<file path="config.mk">
export PLATFORM = ihp-sg13g2
export DESIGN_NAME = fetch_stage
export DESIGN_NICKNAME = d
export VERILOG_FILES = /design/src/rtl/fetch_pkg.sv /design/src/rtl/fetch_imem.sv /design/src/rtl/fetch_stage.sv
export SDC_FILE = /design/constraint.sdc
export NUM_CORES = 1
export LEC_CHECK = 0
export ABC_CLOCK_PERIOD_IN_PS = 1400
export BUFFER_PORTS_ARGS = -buffer_cell sg13g2_buf_2
export CORE_UTILIZATION = 52
export CTS_CLUSTER_SIZE = 6
export DETAILED_ROUTE_END_ITERATION = 8
export PLACE_DENSITY = 0.85
export SLEW_MARGIN = 20
export SYNTH_ARGS = -nofsm -noshare
export SYNTH_HDL_FRONTEND = slang
export SYNTH_SLANG_ARGS = --single-unit
</file>
<file path="constraint.sdc">
create_clock -name clk -period 1.4 [get_ports clk]
set_input_delay 0.21 -clock clk [delete_from_list [all_inputs] [get_ports clk]]
set_output_delay 0.21 -clock clk [all_outputs]
set_load 0.03 [all_outputs]
</file>
<file path="src/rtl/fetch_pkg.sv">
// Shared constants and ROM content generator for the fetch stage.
// Optional misalignment checking is enabled with FETCH_MISALIGN_CHK_EN.
package fetch_pkg;

  localparam int          INSTR_BYTES   = 4;
  localparam int          DEF_ADDR_W    = 32;
  localparam int          DEF_DATA_W    = 32;
  localparam int          DEF_BUF_DEPTH = 2;
  localparam int          DEF_MEM_WORDS = 64;
  localparam logic [31:0] DEF_RESET_PC  = 32'h0000_0000;

  // Instruction image: opcode byte, index, inverted index, trailer byte.
  function automatic logic [31:0] imem_word(input logic [7:0] idx);
    return {8'h13, idx, ~idx, 8'h93};
  endfunction

endpackage

</file>
<file path="src/rtl/fetch_imem.sv">
// Synchronous-read instruction ROM, one cycle of read latency.
// Contents come from the fetch_pkg::imem_word image generator.
module fetch_imem
  import fetch_pkg::*;
#(
  parameter int DATA_W    = DEF_DATA_W,
  parameter int MEM_WORDS = DEF_MEM_WORDS,
  localparam int IDX_W    = $clog2(MEM_WORDS)
) (
  input  logic              clk,
  input  logic              Reset,
  input  logic              rd_en,
  input  logic [IDX_W-1:0]  rd_idx,
  output logic [DATA_W-1:0] rd_data
);

  logic [DATA_W-1:0] rd_data_r;

  // Registered ROM read, only updated on an issued fetch
  always_ff @(posedge clk or negedge Reset) begin
    if (!Reset) begin
      rd_data_r <= '0;
    end else if (rd_en) begin
      rd_data_r <= DATA_W'(imem_word(8'(rd_idx)));
    end else begin
      rd_data_r <= rd_data_r;
    end
  end

  assign rd_data = rd_data_r;

endmodule

</file>
<file path="src/rtl/fetch_stage.sv">
// Instruction fetch stage: PC, ROM read, and an output FIFO with redirect flush.
// Define FETCH_MISALIGN_CHK_EN to reject misaligned redirects via misalign_err.
module fetch_stage
  import fetch_pkg::*;
#(
  parameter int               ADDR_W    = DEF_ADDR_W,
  parameter int               DATA_W    = DEF_DATA_W,
  parameter logic [ADDR_W-1:0] RESET_PC = ADDR_W'(DEF_RESET_PC),
  parameter int               BUF_DEPTH = DEF_BUF_DEPTH,
  parameter int               MEM_WORDS = DEF_MEM_WORDS
) (
  input  logic              clk,
  input  logic              Reset,
  input  logic              redirect_valid,
  input  logic [ADDR_W-1:0] redirect_pc,
  output logic              out_valid,
  input  logic              out_ready,
  output logic [DATA_W-1:0] out_instr,
  output logic [ADDR_W-1:0] out_pc
`ifdef FETCH_MISALIGN_CHK_EN
  ,
  output logic              misalign_err
`endif
);

  localparam int IDX_W = $clog2(MEM_WORDS);
  localparam int PTR_W = $clog2(BUF_DEPTH);
  localparam int CNT_W = $clog2(BUF_DEPTH + 1);

  logic [ADDR_W-1:0] pc_r;
  logic              rd_valid_r;
  logic [ADDR_W-1:0] rd_pc_r;
  logic [DATA_W-1:0] rd_data_s;
  logic [DATA_W-1:0] buf_instr_r [BUF_DEPTH];
  logic [ADDR_W-1:0] buf_pc_r    [BUF_DEPTH];
  logic [PTR_W-1:0]  wptr_r;
  logic [PTR_W-1:0]  rptr_r;
  logic [CNT_W-1:0]  count_r;
  logic [CNT_W-1:0]  level_s;
  logic              pop_s;
  logic              redir_s;
  logic              issue_s;
  logic [ADDR_W-1:0] target_s;
`ifdef FETCH_MISALIGN_CHK_EN
  logic              misalign_s;
  logic              misalign_err_r;
`endif

  assign pop_s   = (count_r != CNT_W'(0)) && out_ready;
  assign level_s = count_r + CNT_W'(rd_valid_r);

  // Redirect acceptance and fetch-issue decision
  always_comb begin
    redir_s  = 1'b0;
    issue_s  = 1'b0;
    target_s = redirect_pc & ~ADDR_W'(2'b11);
`ifdef FETCH_MISALIGN_CHK_EN
    misalign_s = 1'b0;
    if (redirect_valid && (redirect_pc[1:0] != 2'b00)) begin
      misalign_s = 1'b1;
    end else begin
      redir_s = redirect_valid;
    end
`else
    redir_s = redirect_valid;
`endif
    // A pop frees a slot this same edge, so a full pipeline may still issue
    if (redir_s) begin
      issue_s = 1'b0;
    end else if (level_s < CNT_W'(BUF_DEPTH)) begin
      issue_s = 1'b1;
    end else if ((level_s == CNT_W'(BUF_DEPTH)) && pop_s) begin
      issue_s = 1'b1;
    end else begin
      issue_s = 1'b0;
    end
  end

  // PC and in-flight read tracking
  always_ff @(posedge clk or negedge Reset) begin
    if (!Reset) begin
      pc_r       <= RESET_PC;
      rd_valid_r <= 1'b0;
      rd_pc_r    <= '0;
    end else if (redir_s) begin
      pc_r       <= target_s;
      rd_valid_r <= 1'b0;
      rd_pc_r    <= rd_pc_r;
    end else if (issue_s) begin
      pc_r       <= pc_r + ADDR_W'(INSTR_BYTES);
      rd_valid_r <= 1'b1;
      rd_pc_r    <= pc_r;
    end else begin
      pc_r       <= pc_r;
      rd_valid_r <= 1'b0;
      rd_pc_r    <= rd_pc_r;
    end
  end

  fetch_imem #(
    .DATA_W    (DATA_W),
    .MEM_WORDS (MEM_WORDS)
  ) u_imem (
    .clk     (clk),
    .Reset   (Reset),
    .rd_en   (issue_s),
    .rd_idx  (pc_r[IDX_W+1:2]),
    .rd_data (rd_data_s)
  );

  // Output FIFO: returned words are pushed, handshakes pop, redirect flushes
  always_ff @(posedge clk or negedge Reset) begin
    if (!Reset) begin
      for (int i = 0; i < BUF_DEPTH; i++) begin
        buf_instr_r[i] <= '0;
        buf_pc_r[i]    <= '0;
      end
      wptr_r  <= '0;
      rptr_r  <= '0;
      count_r <= '0;
    end else if (redir_s) begin
      wptr_r  <= '0;
      rptr_r  <= '0;
      count_r <= '0;
    end else begin
      if (rd_valid_r) begin
        buf_instr_r[wptr_r] <= rd_data_s;
        buf_pc_r[wptr_r]    <= rd_pc_r;
        wptr_r              <= wptr_r + PTR_W'(1);
      end else begin
        wptr_r <= wptr_r;
      end
      if (pop_s) begin
        rptr_r <= rptr_r + PTR_W'(1);
      end else begin
        rptr_r <= rptr_r;
      end
      case ({rd_valid_r, pop_s})
        2'b10:   count_r <= count_r + CNT_W'(1);
        2'b01:   count_r <= count_r - CNT_W'(1);
        default: count_r <= count_r;
      endcase
    end
  end

`ifdef FETCH_MISALIGN_CHK_EN
  // Sticky misalignment flag, cleared only by reset
  always_ff @(posedge clk or negedge Reset) begin
    if (!Reset) begin
      misalign_err_r <= 1'b0;
    end else if (misalign_s) begin
      misalign_err_r <= 1'b1;
    end else begin
      misalign_err_r <= misalign_err_r;
    end
  end

  assign misalign_err = misalign_err_r;
`endif

  assign out_valid = (count_r != CNT_W'(0));
  assign out_instr = buf_instr_r[rptr_r];
  assign out_pc    = buf_pc_r[rptr_r];

endmodule

</file>
==> results.sh, run 1 <==
export IMPL_peakVddDrop_uv=16100
export IMPL_layout_commonest_cell="dfrbpq_1"
export IMPL_fp_dieH_um=190
export IMPL_drive_gt1_share_pct=21.1
export IMPL_min_period_over_period_pct=94.8
export IMPL_mostFrequentLayoutCells="144 x dfrbpq_1, 135 x mux2_1, 103 x buf_2"
export IMPL_fin_util_pct=65.4
export IMPL_die_w_um=190
export IMPL_yosysTopAreaCell="dfrbpq_1"
export IMPL_io_buffers=85
export IMPL_syn_cell_area_mm2=0.0125
export IMPL_grt_max_degree=17
export IMPL_area_delta_synth_final_pct=22.4
export IMPL_grt_pass1_wl_um=36500
export IMPL_overflow=0
export IMPL_required_ns=1.63
export IMPL_routedWlPerCell_um=29.9
export IMPL_fmax_mhz=753
export IMPL_start_util_pct=53.5
export IMPL_fin_cells=788
export IMPL_numCtsBuffers=49
export IMPL_cap_violations=0
export IMPL_io_pin_count=101
export IMPL_crit_buf_inv=2
export IMPL_vias=5083
export IMPL_cts_tree="done"
export IMPL_cts_buffer_depth=3
export IMPL_path_max_fanout=8
export IMPL_avgSynthCellArea_um2=21.1
export IMPL_viasPerCell=6.45
export IMPL_ys_ff_latch=146
export IMPL_slowest_delay_ns=0.26
export IMPL_p_leak_nw=638
export IMPL_finish_net_count=812
export IMPL_drc=0
export IMPL_grt_use_total_pct=8.78
export IMPL_dp_slack_ns=0.0214
export IMPL_cts_htree_levels=5
export IMPL_die_area_mm2=0.0361
export IMPL_clock_skew_ns=0.0168
export IMPL_finalMaxSlewViolations=0
export IMPL_worstHoldPathType="input pin to flip-flop"
export IMPL_cp_arrival_ns=1.56
export IMPL_dp_cells=721
export IMPL_clk_pin_slew_ns=0.03
export IMPL_synthCells=591
export IMPL_n_fill_cell=1034
export IMPL_cts_sinks=146
export IMPL_synth_top_area_share_pct=57.2
export IMPL_crit_path_start_kind="flip-flop"
export IMPL_synthTopCellsByArea="dfrbpq_1 57%, mux2_1 20%, buf_1 3.1%"
export IMPL_crit_family="simple AND/OR/NAND/NOR gates"
export IMPL_path_cells="nand3b_1 > o21ai_1 > buf_2 > buf_1 > nor4_1 > xnor2_1 > o21ai_1"
export IMPL_path_class="flip-flop to flip-flop"
export IMPL_drt_pass1_iterations=4
export IMPL_yosysUniqueCellTypes=31
export IMPL_grt_antenna_before_repair=0
export IMPL_final_hold_viol_count=0
export IMPL_violations="max-fanout violations"
export IMPL_grt_pass1_vias=5252
export IMPL_min_period_ns=1.33
export IMPL_core_mm2=0.0234
export IMPL_finalSetupViolations=0
export IMPL_antenna_cells=0
export IMPL_yosys_warnings=1
export IMPL_drv_fanout=1
export IMPL_setup_ws_ns=0.0723
export IMPL_drt_iter0_markers=312
export IMPL_drtAntennaViolNets=0
export IMPL_yosysSeqAreaShare_pct=57.2
export IMPL_p_per_area_mw_per_mm2=968
export IMPL_status="complete, but fails checks"
export IMPL_relSlewSlack_pct=89.6
export IMPL_clockRootBuffer="buf_8"
export IMPL_tightestPinTransition_ns=0.260
export IMPL_cpMostUsedCell="o21ai_1"
export IMPL_gp_congestion=0.511
export IMPL_rows=40
export IMPL_endpoint_kind="flip-flop"
export IMPL_drt_wl_total_um=23500
export IMPL_slowest_stage="dfrbpq_1"
export IMPL_dpl_hpwl_um=16900
export IMPL_num_tap_cells=0
export IMPL_hold_ws_ns=0.0214
export IMPL_clk_latency_ns=0.37
==> logic make-up after synthesis <==
logic type / Yosys count / share of synthesized area (%)
xor+xnor: 25 / 2.90
compound gates: 52 / 4.02
simple gates: 149 / 10.8
other cells: 1 / 0.0581
mux: 135 / 19.6
buf+inv: 83 / 5.33
flops: 146 / 57.2
==> cell usage after synthesis <==
library cell    n
and4_1          5
tielo           1
and3_1          1
or2_1           3
a21oi_1         5
o21ai_1        39
nor2_1         11
nor3_1         10
xor2_1          5
inv_1          12
nand2b_1        5
nor2b_1         7
nand2_1        51
nor4_2          1
nand4_1        10
or3_1           1
a22oi_1         3
mux2_1        135
a21o_1          1
xnor2_1        20
dfrbpq_1      146
buf_8           3
and2_1          7
or4_1           2
nor4_1         16
a221oi_1        4
buf_4           2
buf_2          12
nand3b_1        3
nand3_1        16
buf_1          54
==> path summary, 6_finish.rpt <==
path                       slack, ns  cells past startpoint                           start                        endpoint
setup / recovery                0.07                      7            rd_valid_r$_DFF_PN0_            pc_r[16]$_DFFE_PN0P_
hold / removal                  0.02                      3                  redirect_pc[9]             pc_r[9]$_DFFE_PN0P_
setup reg to reg                0.07                      7            rd_valid_r$_DFF_PN0_            pc_r[16]$_DFFE_PN0P_
hold reg to reg                 0.30                      2  u_imem.rd_data[10]$_DFFE_PN0P_  u_imem.rd_data[10]$_DFFE_PN0P_
max in group asynchronous       0.78                      3                           Reset         buf_pc_r[5]$_DFFE_PN0P_
min in group asynchronous       0.20                      2                           Reset        buf_pc_r[59]$_DFFE_PN0P_
==> power breakdown <==
group / switching (W) / internal [W] / total [W]
combinational: 0.00116 / 0.00116 / 0.00232
sequential: 0.000455 / 0.00713 / 0.00758
clock: 0.00148 / 0.00341 / 0.00490
==> per-layer routing <==
metal / vias up / wire (um) / track usage [%]
Metal3: 175 / 9880 / 12.8
Metal4: 0 / 985 / 0.395
Metal5: - / 0 / 0
Metal2: 2368 / 12700 / 23.1
Metal1: 2540 / - / -
==> worst min-delay path: stages <==
cell     delay (ns)
buf_2          0.06
nand2_1        0.03
o21ai_1        0.04
==> area by class of cell <==
| cell class | instances | area (um2) | area share (%) |
|---|---|---|---|
| flip-flops and latches | 146 | 7160 | 46.8 |
| multi-input cells | 361 | 4700 | 30.7 |
| repair buffers | 193 | 1700 | 11.1 |
| clock buffers | 49 | 1500 | 9.84 |
| tie cells | 13 | 94.3 | 0.617 |
| clock inverters | 14 | 76.2 | 0.498 |
| inverters | 12 | 65.3 | 0.427 |
==> through the flow <==
step	area [um2]	setup TNS [ns]	total power, W
5_1_grt	15300	-0.00617	0.0153
3_3_place_gp	13600	0	0.00982
6_report	15300	0	0.0148
4_1_cts	15200	0	0.0149
3_5_place_dp	13600	0	0.00994
2_1_floorplan	12600	0	0.00912
==> flip-flops by register name, summed over array words and instances, names as in the netlist <==
register,count
rd_valid_r,1
wptr_r,1
u_imem.rd_data,13
rptr_r,1
buf_instr_r,20
buf_pc_r,54
rd_pc_r,24
count_r,2
pc_r,30
==> repair_timing <==
item,in CTS,in global routing
setup buffers,0,3
resized for setup,3,10
endpoints found under the hold margin,1,0
pin swaps,0,1
setup endpoints to repair,16,28
hold buffers,1,0
Power figures use the tool's default switching activity.
==> run 2: changes to the inputs <==
Settings changed: CELL_PAD_IN_SITES_DETAIL_PLACEMENT set to 1, CELL_PAD_IN_SITES_GLOBAL_PLACEMENT set to 2, CORE_UTILIZATION 52 to 37, SKIP_LAST_GASP set to 1.
==> run 2 against run 1 <==
Net effect: combinational power rose by 5%; the run still ends with max-fanout violations unresolved; maximum frequency fell by 2.1%; critical path depth fell by 4; worst setup slack got worse by 0.028 ns; first-iteration DRC count fell by 26%; largest cell class unchanged; register-to-register slack improved by 0.02 ns; critical path type is now flip-flop to output port; clock power barely moved; count of clock-buffer cells in the layout did not move; global-route usage fell by 1.6 points; utilization fell by 19 points; power rose by 0.78%; cell count rose by 1.6%.
==> results.sh, run 2 (synthesis gave the netlist of run 1 again) <==
export IMPL_wl_metal3_um=10700
export IMPL_cts_sinks=146
export IMPL_slowest_stage="dfrbpq_2"
export IMPL_grt_pass1_vias=5444
export IMPL_required_ns=1.19
export IMPL_rsz0062_at_grt="true"
export IMPL_path_class="flip-flop to output port"
export IMPL_grt_pass1_wl_um=39400
export IMPL_cts_htree_levels=5
export IMPL_slowest_delay_ns=0.26
export IMPL_cts_buffer_depth=3
export IMPL_wl_metal4_um=546
export IMPL_drc=0
export IMPL_p_leak_nw=1160
export IMPL_final_hold_viol_count=0
export IMPL_p_sw_w=0.00313
export IMPL_gp_congestion=0.492
export IMPL_mostFrequentLayoutCells="145 x dfrbpq_1, 134 x mux2_1, 102 x buf_2"
export IMPL_p_comb_share_pct=16.3
export IMPL_reg_top3="buf_pc_r (54), pc_r (30), rd_pc_r (24)"
export IMPL_die_area_mm2=0.0479
export IMPL_clockRootBuffer="buf_8"
export IMPL_num_tap_cells=0
export IMPL_placedInstanceArea_mm2=0.0137
export IMPL_routedWlPerCell_um=31.7
export IMPL_status="complete, but fails checks"
export IMPL_start_util_pct=37.6
export IMPL_switching_share_pct=21.0
export IMPL_min_period_over_period_pct=96.9
export IMPL_clock_skew_ns=0.00532
export IMPL_area_delta_synth_final_pct=24.8
export IMPL_drv_fanout=1
export IMPL_drt_pass1_iterations=4
export IMPL_violations="max-fanout violations"
export IMPL_die_w_um=219
export IMPL_dpl_hpwl_um=19000
export IMPL_drt_iter0_markers=232
export IMPL_clockPowerShare_pct=32.8
export IMPL_metal2Wirelength_um=14100
export IMPL_finalSetupViolations=0
export IMPL_seq_area_mm2=0.00715
export IMPL_numCtsBuffers=49
export IMPL_clk_latency_ns=0.37
export IMPL_antenna_cells=0
export IMPL_peakVddDrop_uv=15900
export IMPL_drive_gt1_share_pct=22.1
export IMPL_grt_antenna_before_repair=0
export IMPL_cts_tree="done"
export IMPL_cap_violations=0
export IMPL_fp_dieH_um=219
export IMPL_rows=48
export IMPL_io_buffers=85
export IMPL_crit_family="buffers and inverters"
export IMPL_drtAntennaViolNets=0
export IMPL_regMostFlops="buf_pc_r"
export IMPL_design_area_mm2=0.0156
export IMPL_fmax_mhz=737
export IMPL_largest_register_ffs=54
export IMPL_viasPerCell=6.25
export IMPL_min_period_ns=1.36
export IMPL_top_layer="Metal4"
export IMPL_endpoint_kind="output port"
export IMPL_io_pin_count=101
export IMPL_p_int_w=0.0118
export IMPL_n_fill_cell=2105
export IMPL_relSlewSlack_pct=89.8
export IMPL_cp_arrival_ns=1.15
export IMPL_p_seq_share_pct=50.9
export IMPL_grt_max_degree=17
export IMPL_finalPower_w=0.0149
export IMPL_multi_input_area_mm2=0.00471
export IMPL_layout_commonest_cell="dfrbpq_1"
export IMPL_crit_buf_inv=2
export IMPL_hold_ws_ns=0.0195
export IMPL_overflow=0
export IMPL_core_mm2=0.0333
export IMPL_finish_net_count=825
export IMPL_tightestPinTransition_ns=0.255
export IMPL_p_per_area_mw_per_mm2=957
export IMPL_finalMaxSlewViolations=0
export IMPL_worstHoldPathType="input pin to flip-flop"
export IMPL_drt_wl_total_um=25400
export IMPL_crit_path_start_kind="flip-flop"
export IMPL_vias=5006
export IMPL_path_cells="buf_4 > mux2_1 > buf_2"
export IMPL_clk_pin_slew_ns=0.02
export IMPL_path_max_fanout=8
export IMPL_grt_use_total_pct=7.17
## run 2: power by group through the flow
stage                     clock (W)  combinational (W)  sequential [W]
after floorplan                   0            0.00167         0.00745
after global placement            0            0.00229         0.00757
after detailed placement          0            0.00234         0.00765
after CTS                   0.00493            0.00241         0.00762
after global routing        0.00514            0.00262         0.00770
final                       0.00489            0.00243         0.00760
## run 2: path summary, 6_finish.rpt
path	cells after the start	endpoint	slack, ns	startpoint
max in group asynchronous	3	buf_instr_r[41]$_DFFE_PN0P_	0.75	Reset
min in group asynchronous	1	pc_r[16]$_DFFE_PN0P_	0.12	Reset
worst min register to register	2	u_imem.rd_data[10]$_DFFE_PN0P_	0.30	u_imem.rd_data[10]$_DFFE_PN0P_
worst max register to register	6	pc_r[19]$_DFFE_PN0P_	0.09	pc_r[4]$_DFFE_PN0P_
worst min-delay path	3	pc_r[9]$_DFFE_PN0P_	0.02	redirect_pc[9]
worst max-delay path	3	out_pc[10]	0.04	rptr_r$_DFFE_PN0P_
## run 2: layout make-up
| class | instances | area share (%) |
|---|---|---|
| flip-flops and latches | 146 | 45.9 |
| multi-input cells | 361 | 30.2 |
| repair buffers | 206 | 12.7 |
| clock buffers | 49 | 9.65 |
| tie cells | 13 | 0.605 |
| clock inverters | 14 | 0.489 |
| inverters | 12 | 0.419 |
## run 2: per-stage QoR
stage / std cells / setup slack [ns] / utilization [%] / TNS, ns
2_1_floorplan: 603 / 0.0731 / - / 0
3_3_place_gp: 725 / 0.103 / 41.1 / 0
3_5_place_dp: 725 / 0.0851 / 41.1 / 0
4_1_cts: 796 / 0.000334 / 46.2 / 0
5_1_grt: 801 / -0.0495 / 46.9 / -0.577
6_report: 801 / 0.0438 / 46.9 / 0
## run 2: metal layers
metal	vias to the layer above	track usage, %
Metal5	-	0
Metal4	0	0.221
Metal3	80	10.6
Metal2	2361	18.7
Metal1	2565	-
## run 2: worst min-delay path: stages
cell	delay, ns
buf_2	0.06
nand2_1	0.05
o21ai_1	0.04
## run 2: timing repair
| action | in CTS | in global routing |
|---|---|---|
| hold endpoints to repair | 6 | 2 |
| hold buffers | 6 | 2 |
| setup buffers | 2 | 3 |
| setup endpoints to repair | 48 | 57 |
| resized for setup | 6 | 23 |
==> run 3: changes to the inputs <==
Settings changed: ABC_AREA set to 1, CORE_UTILIZATION 37 to 35.
==> run 3 against run 2 <==
Net effect: the run ends with max-fanout violations, negative setup slack unresolved; combinational power is 94% higher; synthesized cell count rose by 17%; worst setup slack lost 0.78 ns; critical path depth is 16 higher; wire length increased by 1.1%; largest cell class unchanged; highest routed layer unchanged.
==> results.sh, run 3 <==
export IMPL_largest_register_ffs=54
export IMPL_cap_violations=0
export IMPL_drive_gt1_share_pct=21.5
export IMPL_drv_fanout=1
export IMPL_regMostFlops="buf_pc_r"
export IMPL_finalPower_w=0.0183
export IMPL_finalMaxSlewViolations=0
export IMPL_avgSynthCellArea_um2=17.4
export IMPL_cts_buffer_depth=3
export IMPL_final_hold_viol_count=0
export IMPL_n_fill_cell=2241
export IMPL_finalSetupViolations=18
export IMPL_synthTopCellsByArea="dfrbpq_1 60%, o21ai_1 9.7%, nand2_1 8.3%"
export IMPL_setup_ws_ns=-0.738
export IMPL_path_class="flip-flop to flip-flop"
export IMPL_die_area_mm2=0.0484
export IMPL_clockPowerShare_pct=26.7
export IMPL_synth_top_area_share_pct=59.6
export IMPL_switching_share_pct=26.8
export IMPL_p_leak_nw=1150
export IMPL_cts_tree="done"
export IMPL_yosysTopAreaCell="dfrbpq_1"
export IMPL_dp_slack_ns=-0.665
export IMPL_clk_latency_ns=0.37
export IMPL_viasPerCell=5.64
export IMPL_io_buffers=85
export IMPL_syn_cell_area_mm2=0.0120
export IMPL_drt_iter0_markers=209
export IMPL_peakVddDrop_uv=18100
export IMPL_violations="max-fanout violations, negative setup slack"
export IMPL_p_comb_share_pct=25.8
export IMPL_worstHoldPathType="input pin to flip-flop"
export IMPL_clockRootBuffer="buf_8"
export IMPL_min_period_over_period_pct=153
export IMPL_start_util_pct=35.8
export IMPL_grt_use_total_pct=7.15
export IMPL_endpoint_kind="flip-flop"
export IMPL_rows=48
export IMPL_p_int_w=0.0134
export IMPL_yosysUniqueCellTypes=24
export IMPL_fp_dieH_um=220
export IMPL_yosys_warnings=1
export IMPL_numCtsBuffers=49
export IMPL_reg_top3="buf_pc_r (54), pc_r (30), rd_pc_r (24)"
export IMPL_antenna_cells=0
export IMPL_synthCells=691
export IMPL_clk_pin_slew_ns=0.03
export IMPL_routedWlPerCell_um=27.0
export IMPL_yosysSeqAreaShare_pct=59.6
export IMPL_rsz0062_at_grt="true"
export IMPL_num_tap_cells=0
export IMPL_clock_skew_ns=0.00740
export IMPL_cts_htree_levels=5
export IMPL_io_pin_count=101
export IMPL_vias=5367
export IMPL_status="complete, but fails checks"
export IMPL_drc=0
export IMPL_ys_ff_latch=146
export IMPL_grt_pass1_vias=5907
export IMPL_r2r_start="pc_r[3]$_DFFE_PN0P_"
export IMPL_postCtsHoldBufs=0
export IMPL_r2r_end="pc_r[26]$_DFFE_PN0P_"
export IMPL_tightestPinTransition_ns=0.276
export IMPL_ys_flop_type="dfrbpq_1"
export IMPL_hold_depth=3
export IMPL_grt_antenna_before_repair=0
export IMPL_ys_top_cells_by_count="146 x dfrbpq_1, 137 x nand2_1, 128 x o21ai_1, 66 x inv_1, 63 x buf_1"
export IMPL_fmax_mhz=468
export IMPL_drtAntennaViolNets=0
export IMPL_drt_wl_total_um=25600
export IMPL_required_ns=1.65
export IMPL_cp_arrival_ns=2.39
export IMPL_worstHoldStart="redirect_pc[28]"
export IMPL_p_per_area_mw_per_mm2=1180
export IMPL_p_seq_share_pct=47.5
export IMPL_die_w_um=220
export IMPL_crit_path_start_kind="flip-flop"
export IMPL_core_mm2=0.0335
export IMPL_layout_commonest_cell="dfrbpq_1"
export IMPL_drt_pass1_iterations=4
export IMPL_grt_max_degree=17
export IMPL_dpl_hpwl_um=19100
export IMPL_overflow=0
export IMPL_finalSetupTns_ns=-7.94
export IMPL_r2r_cells=19
export IMPL_hold_ws_ns=0.0494
export IMPL_p_sw_w=0.00490
export IMPL_yosysMostFrequentCell="dfrbpq_1"
export IMPL_gp_congestion=0.489
export IMPL_hold_end="pc_r[28]$_DFFE_PN0P_"
export IMPL_area_delta_synth_final_pct=29.1
export IMPL_fin_util_pct=46.2
export IMPL_min_period_ns=2.14
export IMPL_r2r_slack_ns=-0.74
export IMPL_relSlewSlack_pct=89.0
export IMPL_grt_pass1_wl_um=40000
export IMPL_path_max_fanout=3
export IMPL_cts_sinks=146
export IMPL_finish_net_count=975
export IMPL_mostFrequentLayoutCells="141 x dfrbpq_1, 129 x nand2_1, 128 x o21ai_1"
==> run 3: worst max path at each step <==
stage,start,cells after the start,end,slack [ns]
after floorplan,pc_r[3]$_DFFE_PN0P_,15,pc_r[29]$_DFFE_PN0P_,-0.87
after global placement,pc_r[3]$_DFFE_PN0P_,17,pc_r[28]$_DFFE_PN0P_,-0.60
after detailed placement,pc_r[5]$_DFFE_PN0P_,17,pc_r[29]$_DFFE_PN0P_,-0.67
after CTS,pc_r[3]$_DFFE_PN0P_,17,pc_r[29]$_DFFE_PN0P_,-0.66
after global routing,pc_r[2]$_DFFE_PN0P_,19,pc_r[26]$_DFFE_PN0P_,-0.91
final,pc_r[3]$_DFFE_PN0P_,19,pc_r[26]$_DFFE_PN0P_,-0.74
==> run 3: logic make-up (layout without fill, tap and decap cells) <==
kind of cell,Yosys count,count (layout),share of synthesized area [%]
AOI/OAI and AO/OA,170,170,13.4
xor gates and xnor gates,13,13,1.57
buffers and inverters,132,380,7.04
DFF,146,146,59.6
muxes,37,37,5.60
other,1,13,0.0605
and+or+nand+nor,192,192,12.7
==> run 3: stage by stage <==
stage / instances / instance area (um2)
after floorplan: 703 / 12100
after global placement: 866 / 13600
after detailed placement: 866 / 13600
after CTS: 947 / 15300
after global routing: 951 / 15500
final: 951 / 15500
==> run 3: power by group through the flow <==
stage | registers (W) | clock network [W] | logic (W)
finish | 0.00870 | 0.00488 | 0.00472
global route | 0.00884 | 0.00511 | 0.00527
CTS | 0.00871 | 0.00492 | 0.00473
detailed placement | 0.00873 | 0 | 0.00466
global placement | 0.00868 | 0 | 0.00457
floorplan | 0.00858 | 0 | 0.00300
==> run 3: critical path, stage by stage (launching register included) <==
cell      delay, ns
dfrbpq_2       0.18
nand2_2        0.06
nor3_2         0.10
nand4_1        0.11
buf_2          0.11
nor3_2         0.10
nand4_1        0.14
buf_2          0.12
nor3_2         0.09
nand4_1        0.15
nor3_2         0.12
nand4_1        0.10
buf_2          0.11
nor3_2         0.11
buf_2          0.12
nand2_2        0.06
buf_2          0.09
buf_2          0.07
nand2_2        0.03
o21ai_1        0.06
==> run 3: layer usage <==
layer / global-route usage [%] / up-vias / wire [um]
Metal1: - / 2894 / -
Metal4: 0 / 0 / 169
Metal5: 0 / - / 0
Metal2: 17.4 / 2435 / 14100
Metal3: 11.7 / 38 / 11400
==> run 3: cell type report <==
| cell class | instances | area, um2 | area share (%) |
|---|---|---|---|
| flip-flops and latches | 146 | 7160 | 46.2 |
| clock buffers | 49 | 1500 | 9.71 |
| inverters | 66 | 372 | 2.40 |
| multi-input cells | 412 | 4030 | 26.0 |
| repair buffers | 251 | 2250 | 14.5 |
| tie cells | 13 | 94.3 | 0.609 |
| clock inverters | 14 | 76.2 | 0.492 |
==> run 3: repair_timing <==
action	in CTS	in global routing
hold endpoints to repair	0	0
endpoints found under the setup margin	74	82
setup buffers	33	18
gates resized for setup	4	34
pin swaps	3	5
